--- config.mk ---
export PLATFORM = ihp-sg13g2
export DESIGN_NAME = fifo_byte_unpacker
export DESIGN_NICKNAME = d
export VERILOG_FILES = /design/src/rtl/fifo_byte_unpacker.sv
export SDC_FILE = /design/constraint.sdc
export NUM_CORES = 1
export LEC_CHECK = 0
export ABC_AREA = 1
export BUFFER_PORTS_ARGS = -buffer_cell sg13g2_buf_2
export CAP_MARGIN = 20
export CORE_ASPECT_RATIO = 0.9
export CORE_MARGIN = 25
export CORE_UTILIZATION = 40
export DETAILED_ROUTE_END_ITERATION = 7
export PLACE_DENSITY_LB_ADDON = 0.2
export SYNTH_ARGS = -nofsm -noshare
export SYNTH_HDL_FRONTEND = slang
export SYNTH_SLANG_ARGS = --single-unit
--- constraint.sdc ---
create_clock -name Clk -period 2.15 [get_ports Clk]
set_clock_uncertainty 0.2 [all_clocks]
set_input_delay 0.215 -clock Clk [delete_from_list [all_inputs] [get_ports Clk]]
set_output_delay 0.215 -clock Clk [all_outputs]
set_load 0.01 [all_outputs]
--- src/rtl/fifo_byte_unpacker.sv ---
// Drains words from a show-ahead FIFO and re-emits each one as a stream of
// bytes over a valid/ready interface, reloading without a bubble when possible.
module fifo_byte_unpacker #(
    parameter int FWIDTH    = 32,
    parameter int BWIDTH    = 8,
    parameter int MSB_FIRST = 1,
    parameter int WCWIDTH   = 16
) (
    input  logic               Clk,
    input  logic               RstN,
    input  logic               EnN,
    input  logic               ClrN,
    input  logic [FWIDTH-1:0]  F_Data,
    input  logic               F_EmptyN,
    output logic               FOutN,
    output logic [BWIDTH-1:0]  Byte_Data,
    output logic               Byte_Valid,
    input  logic               Byte_Ready,
    output logic               Byte_Last,
    output logic               Busy,
    output logic [WCWIDTH-1:0] Word_Cnt
);

    localparam int NB  = FWIDTH / BWIDTH;
    localparam int BIW = (NB > 1) ? $clog2(NB) : 1;

    typedef enum logic {
        IDLE  = 1'b0,
        SHIFT = 1'b1
    } state_t;

    state_t               state_q, state_d;
    logic [FWIDTH-1:0]    hold_q, hold_d;
    logic [BIW-1:0]       bidx_q, bidx_d;
    logic [WCWIDTH-1:0]   word_cnt_q, word_cnt_d;

    logic accept;
    logic last;
    logic reload_ok;
    logic rd;

    function automatic logic [BWIDTH-1:0] sel_byte(input logic [FWIDTH-1:0] w,
                                                   input logic [BIW-1:0]    idx);
        int pos;
        pos = (MSB_FIRST != 0) ? (NB - 1 - int'(idx)) : int'(idx);
        return w[pos*BWIDTH +: BWIDTH];
    endfunction

    always_ff @(posedge Clk or negedge RstN) begin
        if (!RstN) begin
            state_q    <= IDLE;
            hold_q     <= '0;
            bidx_q     <= '0;
            word_cnt_q <= '0;
        end else begin
            state_q    <= state_d;
            hold_q     <= hold_d;
            bidx_q     <= bidx_d;
            word_cnt_q <= word_cnt_d;
        end
    end

    // The read strobe is gated by RstN so no word is pulled while reset is held.
    always_comb begin
        accept    = (state_q == SHIFT) & Byte_Ready;
        last      = (bidx_q == BIW'(NB - 1));
        reload_ok = ClrN & ~EnN & F_EmptyN;
        rd        = RstN & reload_ok & ((state_q == IDLE) | (accept & last));
    end

    always_comb begin
        state_d    = state_q;
        hold_d     = hold_q;
        bidx_d     = bidx_q;
        word_cnt_d = word_cnt_q;
        if (!ClrN) begin
            state_d    = IDLE;
            hold_d     = '0;
            bidx_d     = '0;
            word_cnt_d = '0;
        end else if (rd) begin
            state_d    = SHIFT;
            hold_d     = F_Data;
            bidx_d     = '0;
            word_cnt_d = word_cnt_q + WCWIDTH'(1);
        end else if (accept) begin
            if (last) begin
                state_d = IDLE;
            end else begin
                bidx_d = bidx_q + BIW'(1);
            end
        end
    end

    always_comb begin
        Byte_Valid = (state_q == SHIFT);
        Busy       = (state_q == SHIFT);
        Byte_Last  = (state_q == SHIFT) & last;
        Byte_Data  = (state_q == SHIFT) ? sel_byte(hold_q, bidx_q) : '0;
        FOutN      = ~rd;
        Word_Cnt   = word_cnt_q;
    end

endmodule

==> run_results.csv, run 1 <==
group,metric,value,unit
power,totalPowerFinal,1810,uW
floorplanning,placement_rows,25,
timing,fin_setup_tns,0,ns
timing,period_needed,1.91,ns
power,clock_power_share,0.201,
detailed_routing,wl_per_cell,23.0,um
floorplanning,die_height,148,um
layout,area_growth_syn_to_layout,32.4,%
clock_tree,cts.sink_count,51,
hold_path,hp-class,"primary input to flip-flop",
critical_path,cp_max_fo,6,
yosys,post_synth_instance_area,4290,um2
detailed_routing,drtPass1Iterations,4,
timing,report.final.hold_viol_count,0,
layout,diodes,0,
layout,post-route-cell-area,5680,um2
yosys,postSynthAreaPerCell,15.7,um2
run,max_cap_viol_count,0,
grt,globalRouteOverflowTotal,0,
detailed_routing,via_count,2083,
clock_tree,depth_of_the_cts_h_tree,3,
outcome,status,"completed",
grt,grt_antenna_before_repair,0,
power,power_report.internal_total,1540,uW
timing,max_slew.worst_pin.slew,0.368,ns
timing,rsz0062_at_grt,"false",
placement,hpwl,7230,um
layout,post_layout_nonfiller_instances,399,
layout,multi_input_area,1450,um2
power,power_density,319,nW/um2
placement,placement.io_buffers,65,
timing,fanout_violations,0,
floorplanning,core_area,10300,um2
layout,regArea,2500,um2
placement,finalWeightedCongestion,0.490,
clock_tree,cts_buffers,9,
timing,maxClockFrequency,524,MHz
grt,grt_start_max_net_pins,9,
yosys,ys_seq_area_frac,0.582,
clock_tree,clk_pin_slew,0.05,ns
floorplanning,initial_core_util,0.419,
timing,timing_max_transition_violations_final,0,
critical_path,cp_data_arrival_time,1.83,ns
timing,worst_slew_margin_rel,0.853,
clock_tree,cts_setup_buffers,0,
yosys,yosysUniqueCellTypes,17,
critical_path,cp_data_required_time,2.07,ns
critical_path,crit_path_start_kind,"primary input",
floorplanning,io_pins,66,
timing,holdWs,0.0131,ns
layout,num-nets-final,434,
floorplanning,floorplan.die.width,159,um
placement,cell_area_reported_after_detailed_placement,4970,um2
power,combPwrFrac,0.074,
clock_tree,cts_tree,"done",
grt,groute.usage.overall,0.0535,
yosys,synth.yosys.warnings,1,
detailed_routing,antenna_left,0,
critical_path,setup_crit_end_kind,"flip-flop",
timing,post-route-period-util,0.888,
detailed_routing,total_drc_errors_in_the_routed_layout,0,
power,switching_share,0.150,
clock_tree,cts_root_buf,"sg13g2_buf_4",
placement,dp.cells,351,
layout,drive_above_1_share,0.211,
clock_tree,clk_path_buf_depth,2,
grt,first_global_vias,2247,
detailed_routing,initialDrtViolationCount,121,
power,cellLeakagePower,0.321,uW
yosys,synth_fp_nets,312,
layout,mostFrequentLayoutCells,"sg13g2_buf_2, sg13g2_inv_1, sg13g2_dfrbpq_1",
detailed_routing,drt_wl_total,9190,um
grt,first_pass_grt_wire_length,14300,um
floorplanning,floorplan.die_area,23600,um2
layout,final_common_cell,"sg13g2_buf_2",
yosys,synth-seq-cells,51,
clock_tree,clkLatencyLatePin,0.22,ns
detailed_routing,vias_per_cell,5.22,
timing,finalSetupViolCount,0,
critical_path,timing_worst_setup_path_type,"primary input to flip-flop",
yosys,synthCells,274,
power,max-vdd-ir-drop,4.18,mV
layout,final.fill_count,566,
power,sequential_cell_fraction_of_total_power,0.725,
floorplanning,number_of_well_taps,0,
power,switching_power,273,uW
-- registers in the layout, summed over array words and instances, names as in the netlist --
signal    flops
hold_q       32
Word_Cnt     16
bidx_q        2
Busy          1
-- cell type report --
cell class	count	share of cell area
clock inverters	5	0.00479
inverters	48	0.0463
multi-input cells	164	0.255
repair buffers	122	0.231
flip-flops and latches	51	0.440
clock buffers	9	0.0230
-- per-layer routing --
metal	wire, um	track usage	vias to the layer above
Metal5	0	0	-
Metal1	-	-	1176
Metal2	4810	0.132	890
Metal3	4310	0.0878	17
Metal4	73	0	0
-- synthesized netlist by cell type --
| library cell | number | area, um2 |
|---|---|---|
| sg13g2_a21oi_1 | 13 | 118 |
| sg13g2_buf_1 | 11 | 79.8 |
| sg13g2_dfrbpq_1 | 51 | 2500 |
| sg13g2_inv_1 | 47 | 256 |
| sg13g2_a221oi_1 | 8 | 116 |
| sg13g2_nand2_1 | 41 | 298 |
| sg13g2_and3_1 | 1 | 12.7 |
| sg13g2_nand2_2 | 4 | 43.5 |
| sg13g2_nor3_1 | 13 | 118 |
| sg13g2_nor2b_1 | 4 | 36.3 |
| sg13g2_nor2b_2 | 2 | 25.4 |
| sg13g2_nand3_1 | 4 | 36.3 |
| sg13g2_o21ai_1 | 42 | 381 |
| sg13g2_nor2_1 | 27 | 196 |
| sg13g2_nand4_1 | 2 | 21.8 |
| sg13g2_nor3_2 | 3 | 49.0 |
| sg13g2_inv_2 | 1 | 7.26 |
-- kinds of logic (layout without fill, tap and decap cells) --
logic type             after synthesis  after routing  share of synthesized area
AOI/OAI and AO/OA                   63             63                      0.143
DFF                                 51             51                      0.582
and+or+nand+nor                    101            101                      0.195
buffers and inverters               59            184                     0.0799
-- power by group through the flow --
stage / Sequential [uW] / Clock (uW) / Combinational (uW)
5_1_grt: 1310 / 411 / 148
4_1_cts: 1310 / 376 / 134
3_3_place_gp: 1330 / 0 / 96.2
2_1_floorplan: 1330 / 0 / 40.0
6_report: 1310 / 365 / 133
3_5_place_dp: 1330 / 0 / 96.4
-- worst max-delay path, stage by stage --
cell and delay, ns:
sg13g2_dlygate4sd3_1 0.35, sg13g2_buf_2 0.10, sg13g2_nand2_1 0.07, sg13g2_nor3_2 0.10
sg13g2_nand2_2 0.12, sg13g2_nor3_2 0.13, sg13g2_nand4_1 0.21, sg13g2_nor3_2 0.19
sg13g2_nand2_2 0.09, sg13g2_nor2b_2 0.10, sg13g2_nand3_1 0.08, sg13g2_nor2b_1 0.08
-- path summary, 6_finish.rpt --
| check | startpoint | end | slack [ns] | cells after the start |
|---|---|---|---|---|
| worst min register to register | hold_q[9] | hold_q[9] | 0.10 | 2 |
| max in group asynchronous | RstN | hold_q[26] | 0.65 | 5 |
| worst max-delay path | RstN | Word_Cnt[15] | 0.24 | 12 |
| min in group asynchronous | RstN | Word_Cnt[14] | 0.35 | 2 |
| worst max register to register | Word_Cnt[0] | Word_Cnt[15] | 0.44 | 10 |
| worst min-delay path | Byte_Ready | bidx_q[1] | 0.01 | 3 |
-- timing repair --
action | in CTS | in global routing
hold endpoints to repair | 37 | 0
resized for setup | 0 | 0
hold buffers | 34 | 0
-- stage by stage --
stage,setup slack (ns),utilization
2_1_floorplan,0.599,-
3_3_place_gp,0.399,0.485
3_5_place_dp,0.327,0.485
4_1_cts,0.217,0.554
5_1_grt,0.0424,0.554
6_report,0.240,0.554
Power figures use the tool's default switching activity.
==> run 2, diff against run 1 <==
Settings changed: CTS_BUF_LIST from default to sg13g2_buf_8.
==> run_results.csv, run 2 (synthesis results as in run 1) <==
group,metric,value,unit
timing,timing_max_transition_violations_final,0,
layout,num-nets-final,400,
clock_tree,cts_tree,"done",
clock_tree,depth_of_the_cts_h_tree,3,
clock_tree,clk_pin_slew,0.03,ns
run,max_cap_viol_count,0,
detailed_routing,vias_per_cell,5.43,
clock_tree,clkLatencyLatePin,0.17,ns
power,max-vdd-ir-drop,6.22,mV
clock_tree,clk_path_buf_depth,2,
timing,fin_setup_tns,0,ns
outcome,status,"completed",
timing,setup_slack,0.444,ns
critical_path,cp_data_arrival_time,1.55,ns
floorplanning,floorplan.die.width,159,um
layout,largest-register,"hold_q",
timing,report.final.hold_viol_count,0,
clock_tree,cts_setup_buffers,0,
placement,place_ws,0.327,ns
timing,maxClockFrequency,586,MHz
power,combPwrFrac,0.049,
detailed_routing,wl_per_cell,24.3,um
grt,groute.usage.overall,0.0514,
critical_path,cp_data_required_time,1.99,ns
clock_tree,post_cts_resized,0,
layout,mostFrequentLayoutCells,"sg13g2_buf_2, sg13g2_inv_1, sg13g2_dfrbpq_1",
power,power_density,376,nW/um2
grt,first_global_vias,2127,
clock_tree,cts_root_buf,"sg13g2_buf_8",
placement,hpwl,7230,um
timing,holdWs,0.0147,ns
timing,fanout_violations,0,
floorplanning,placement_rows,25,
critical_path,cp_max_fo,7,
detailed_routing,wl_metal3,4250,um
clock_tree,cts.sink_count,51,
floorplanning,number_of_well_taps,0,
floorplanning,floorplan.die_area,23600,um2
layout,flip_flop_count_of_the_largest_register_after_layout,32,
power,sequential_cell_fraction_of_total_power,0.674,
timing,max_slew.worst_pin.slew,0.322,ns
floorplanning,initial_core_util,0.419,
timing,post-route-period-util,0.793,
hold_path,hp-class,"primary input to flip-flop",
clock_tree,cts_buffers,9,
critical_path,timing_worst_setup_path_type,"flip-flop to flip-flop",
floorplanning,die_height,148,um
power,clock_power_share,0.277,
floorplanning,io_pins,66,
placement,placement.io_buffers,65,
critical_path,crit_path_start_kind,"flip-flop",
grt,grt_antenna_before_repair,0,
grt,globalRouteOverflowTotal,0,
detailed_routing,antenna_left,0,
detailed_routing,drtPass1Iterations,4,
power,switching_power,292,uW
layout,final_common_cell,"sg13g2_buf_2",
power,cellLeakagePower,0.338,uW
detailed_routing,via_count,1983,
detailed_routing,routedLengthmetal2,4470,um
detailed_routing,initialDrtViolationCount,123,
grt,first_pass_grt_wire_length,13700,um
power,switching_share,0.149,
detailed_routing,sum_of_metal4_wire_segment_lengths_after_detailed_routing,153,um
layout,final.fill_count,615,
clock_tree,hold_buffers,0,
detailed_routing,total_drc_errors_in_the_routed_layout,0,
timing,finalSetupViolCount,0,
timing,period_needed,1.71,ns
placement,finalWeightedCongestion,0.490,
grt,grt_start_max_net_pins,9,
layout,diodes,0,
floorplanning,core_area,10300,um2
power,power_report.internal_total,1670,uW
detailed_routing,drt_wl_total,8890,um
critical_path,setup_crit_end_kind,"flip-flop",
layout,area_growth_syn_to_layout,21.3,%
timing,worst_slew_margin_rel,0.871,
layout,drive_above_1_share,0.230,
timing,rsz0062_at_grt,"false",
-- run 2: changes by cell type in the layout (fill, tap and decap cells not counted), sizes merged --
cell         before  now
dlygate4sd3      34    0
-- run 2: worst paths after layout --
check / to / slack (ns) / depth (start not counted) / from
worst min register to register: hold_q[13] / 0.09 / 2 / hold_q[13]
worst max register to register: Word_Cnt[14] / 0.44 / 10 / bidx_q[0]
worst max-delay path: Word_Cnt[14] / 0.44 / 10 / bidx_q[0]
max in group asynchronous: hold_q[31] / 0.95 / 4 / RstN
min in group asynchronous: Word_Cnt[14] / 0.04 / 1 / RstN
worst min-delay path: hold_q[20] / 0.01 / 3 / F_Data[20]
-- run 2: power by group through the flow --
stage	combinational (uW)	sequential, uW	clock (uW)
finish	95.1	1320	543
global route	108	1320	594
CTS	96.9	1320	556
detailed placement	96.4	1330	0
global placement	96.2	1330	0
floorplan	40.0	1330	0
-- run 2: cell type report --
cell class,count,area (um2),area share
repair buffers,88,757,0.145
flip-flops and latches,51,2500,0.480
multi-input cells,164,1450,0.279
clock buffers,9,212,0.0408
inverters,48,263,0.0505
clock inverters,5,27.2,0.00522
-- run 2: per-layer routing --
layer | vias to the layer above | track usage | part of all wire
Metal1 | 1107 | - | -
Metal2 | 849 | 0.122 | 0.50
Metal3 | 23 | 0.0876 | 0.48
Metal4 | 4 | 0 | 0.017
Metal5 | - | 0 | 0.00045
-- run 2: critical path, stage by stage (launching register included) --
cell and delay (ns):
sg13g2_dfrbpq_1 0.24, sg13g2_nand3_1 0.10, sg13g2_nand2_1 0.08, sg13g2_nand2_2 0.10, sg13g2_nor3_2 0.13, sg13g2_nand4_1 0.20
sg13g2_nor3_2 0.19, sg13g2_nand2_2 0.09, sg13g2_nor2b_2 0.10, sg13g2_nand2_2 0.07, sg13g2_a21oi_1 0.08
-- run 2: through the flow --
step / power (uW) / std cells / utilization / area (um2)
final: 1960 / 365 / 0.508 / 5210
after global placement: 1430 / 351 / 0.485 / 4970
after global routing: 2020 / 365 / 0.508 / 5210
after detailed placement: 1430 / 351 / 0.485 / 4970
after floorplan: 1370 / 274 / - / 4290
after CTS: 1970 / 365 / 0.508 / 5210
==> run 3, diff against run 2 <==
Clock period 2.15 ns to 1.4 ns, I/O delays scaled along.
==> run_results.csv, run 3 (synthesis results as in run 1) <==
group,metric,value,unit
outcome,status,"finished with violations",
outcome,violated_checks,"negative setup slack",
detailed_routing,wl_metal3,4260,um
layout,num-nets-final,461,
detailed_routing,drt_wl_total,9730,um
critical_path,cp_data_required_time,1.26,ns
detailed_routing,total_drc_errors_in_the_routed_layout,0,
detailed_routing,antenna_left,0,
critical_path,cp_data_arrival_time,1.37,ns
layout,final_common_cell,"sg13g2_buf_2",
critical_path,timing.reg2reg.worst_path_depth,10,
layout,post_layout_nonfiller_instances,428,
floorplanning,io_pins,66,
layout,drive_above_1_share,0.276,
detailed_routing,drtPass1Iterations,4,
timing,fin_setup_tns,-0.478,ns
power,cellLeakagePower,0.297,uW
clock_tree,clk_pin_slew,0.03,ns
layout,mostFrequentLayoutCells,"sg13g2_buf_2, sg13g2_inv_1, sg13g2_dfrbpq_1",
timing,post-route-period-util,1.08,
timing,period_needed,1.51,ns
grt,groute.usage.overall,0.0557,
timing,max_slew.worst_pin.slew,0.230,ns
clock_tree,cts.sink_count,51,
placement,finalWeightedCongestion,0.480,
floorplanning,floorplan.die_area,23600,um2
floorplanning,floorplan.die.width,159,um
floorplanning,placement_rows,25,
timing,setup_slack,-0.105,ns
detailed_routing,sum_of_metal4_wire_segment_lengths_after_detailed_routing,44,um
detailed_routing,initialDrtViolationCount,108,
power,switching_share,0.153,
placement,placement.io_buffers,65,
layout,largest-register,"hold_q",
run,max_cap_viol_count,0,
grt,grt_start_max_net_pins,9,
clock_tree,clk_path_buf_depth,2,
power,power_report.internal_total,2620,uW
grt,first_global_vias,2425,
timing,fanout_violations,0,
power,clock_power_share,0.274,
clock_tree,depth_of_the_cts_h_tree,3,
critical_path,cp_max_fo,4,
power,power_density,504,nW/um2
power,sequential_cell_fraction_of_total_power,0.654,
hold_path,hold-path-cell-count,4,
grt,first_pass_grt_wire_length,15000,um
power,combPwrFrac,0.072,
power,max-vdd-ir-drop,4.81,mV
critical_path,timing_worst_setup_path_type,"flip-flop to flip-flop",
placement,cell_area_reported_after_detailed_placement,5160,um2
power,switching_power,474,uW
timing,finalSetupViolCount,6,
layout,final_util,0.600,
floorplanning,core_area,10300,um2
placement,place_ws,-0.135,ns
detailed_routing,via_count,2195,
clock_tree,cts_tree,"done",
timing,worst_slew_margin_rel,0.908,
floorplanning,die_height,148,um
critical_path,crit_path_start_kind,"flip-flop",
grt,globalRouteOverflowTotal,0,
clock_tree,cts_root_buf,"sg13g2_buf_8",
timing,report.final.hold_viol_count,0,
critical_path,setup_crit_end_kind,"flip-flop",
detailed_routing,routedLengthmetal2,5420,um
clock_tree,clkLatencyLatePin,0.17,ns
layout,flip_flop_count_of_the_largest_register_after_layout,32,
detailed_routing,wl_per_cell,22.7,um
detailed_routing,vias_per_cell,5.13,
placement,dp.cells,374,
timing,maxClockFrequency,664,MHz
placement,hpwl,7630,um
clock_tree,cts_buffers,9,
layout,area_growth_syn_to_layout,43.2,%
hold_path,hp-class,"primary input to flip-flop",
floorplanning,initial_core_util,0.419,
timing,rsz0062_at_grt,"true",
timing,timing_max_transition_violations_final,0,
floorplanning,number_of_well_taps,0,
layout,post-route-cell-area,6150,um2
layout,diodes,0,
grt,grt_antenna_before_repair,0,
run 3: changes by cell type in the layout (fill, tap and decap cells not counted), moves of 3 or more:
cell                  previous run  this run
sg13g2_dlygate4sd3_1             0        32
sg13g2_buf_1                    23        35
sg13g2_buf_2                    65        74
sg13g2_a21oi_1                  13         8
sg13g2_a21oi_2                   0         5
sg13g2_buf_8                     9        14
sg13g2_buf_4                     0         3
sg13g2_dfrbpq_1                 51        48
sg13g2_dfrbpq_2                  0         3
sg13g2_nor3_1                   13        10
sg13g2_nor3_2                    3         6
run 3: worst paths after layout:
check | start | end | slack, ns
setup / recovery | Word_Cnt[1] | Word_Cnt[15] | -0.11
hold / removal | ClrN | Word_Cnt[15] | 0.02
setup reg to reg | Word_Cnt[1] | Word_Cnt[15] | -0.11
hold reg to reg | hold_q[30] | hold_q[30] | 0.09
max in group asynchronous | RstN | hold_q[23] | 0.13
min in group asynchronous | RstN | Word_Cnt[13] | 0.14
run 3: routing by layer:
layer | GRT usage | vias up | part of all wire
Metal5 | 0 | - | 0
Metal3 | 0.0872 | 14 | 0.44
Metal4 | 0 | 0 | 0.0045
Metal1 | - | 1229 | -
Metal2 | 0.143 | 952 | 0.56
run 3: final cells by class:
| class | count | area [um2] |
|---|---|---|
| Inverter | 48 | 272 |
| Timing Repair Buffer | 149 | 1610 |
| Sequential cell | 51 | 2500 |
| Clock buffer | 9 | 212 |
| Fill cell | 562 | 4100 |
| Clock inverter | 7 | 38.1 |
| Multi-Input combinational cell | 164 | 1510 |
run 3: through the flow:
step	hold WS, ns	total power [uW]
floorplan	0.0256	2110
global placement	0.0797	2200
global route	0.00750	3190
finish	0.0202	3100
CTS	0.00784	3110
detailed placement	0.0849	2200
run 3: what timing repair did:
action / CTS / global route
hold buffers: 32 / 0
setup buffers: 2 / 4
setup endpoints to repair: 13 / 47
gates resized for setup: 10 / 23
endpoints found under the hold margin: 32 / 0
pin swaps: 3 / 7
run 3: power groups by stage:
| stage | Clock [uW] | Sequential, uW | Combinational, uW |
|---|---|---|---|
| after floorplan | 0 | 2040 | 61.5 |
| after global placement | 0 | 2040 | 157 |
| after detailed placement | 0 | 2040 | 157 |
| after CTS | 871 | 2020 | 216 |
| after global routing | 922 | 2030 | 244 |
| final | 850 | 2030 | 222 |
run 3: worst max-delay path, cell delays in order, from the launching register on:
cell and delay [ns]:
sg13g2_dfrbpq_2 0.19, sg13g2_nand2_2 0.06, sg13g2_nor2b_2 0.06, sg13g2_nand3_1 0.11, sg13g2_nor3_2 0.10, sg13g2_nand4_1 0.17
sg13g2_nor3_2 0.17, sg13g2_nand2_2 0.09, sg13g2_nor2b_2 0.09, sg13g2_nand3_1 0.08, sg13g2_nor2b_1 0.08
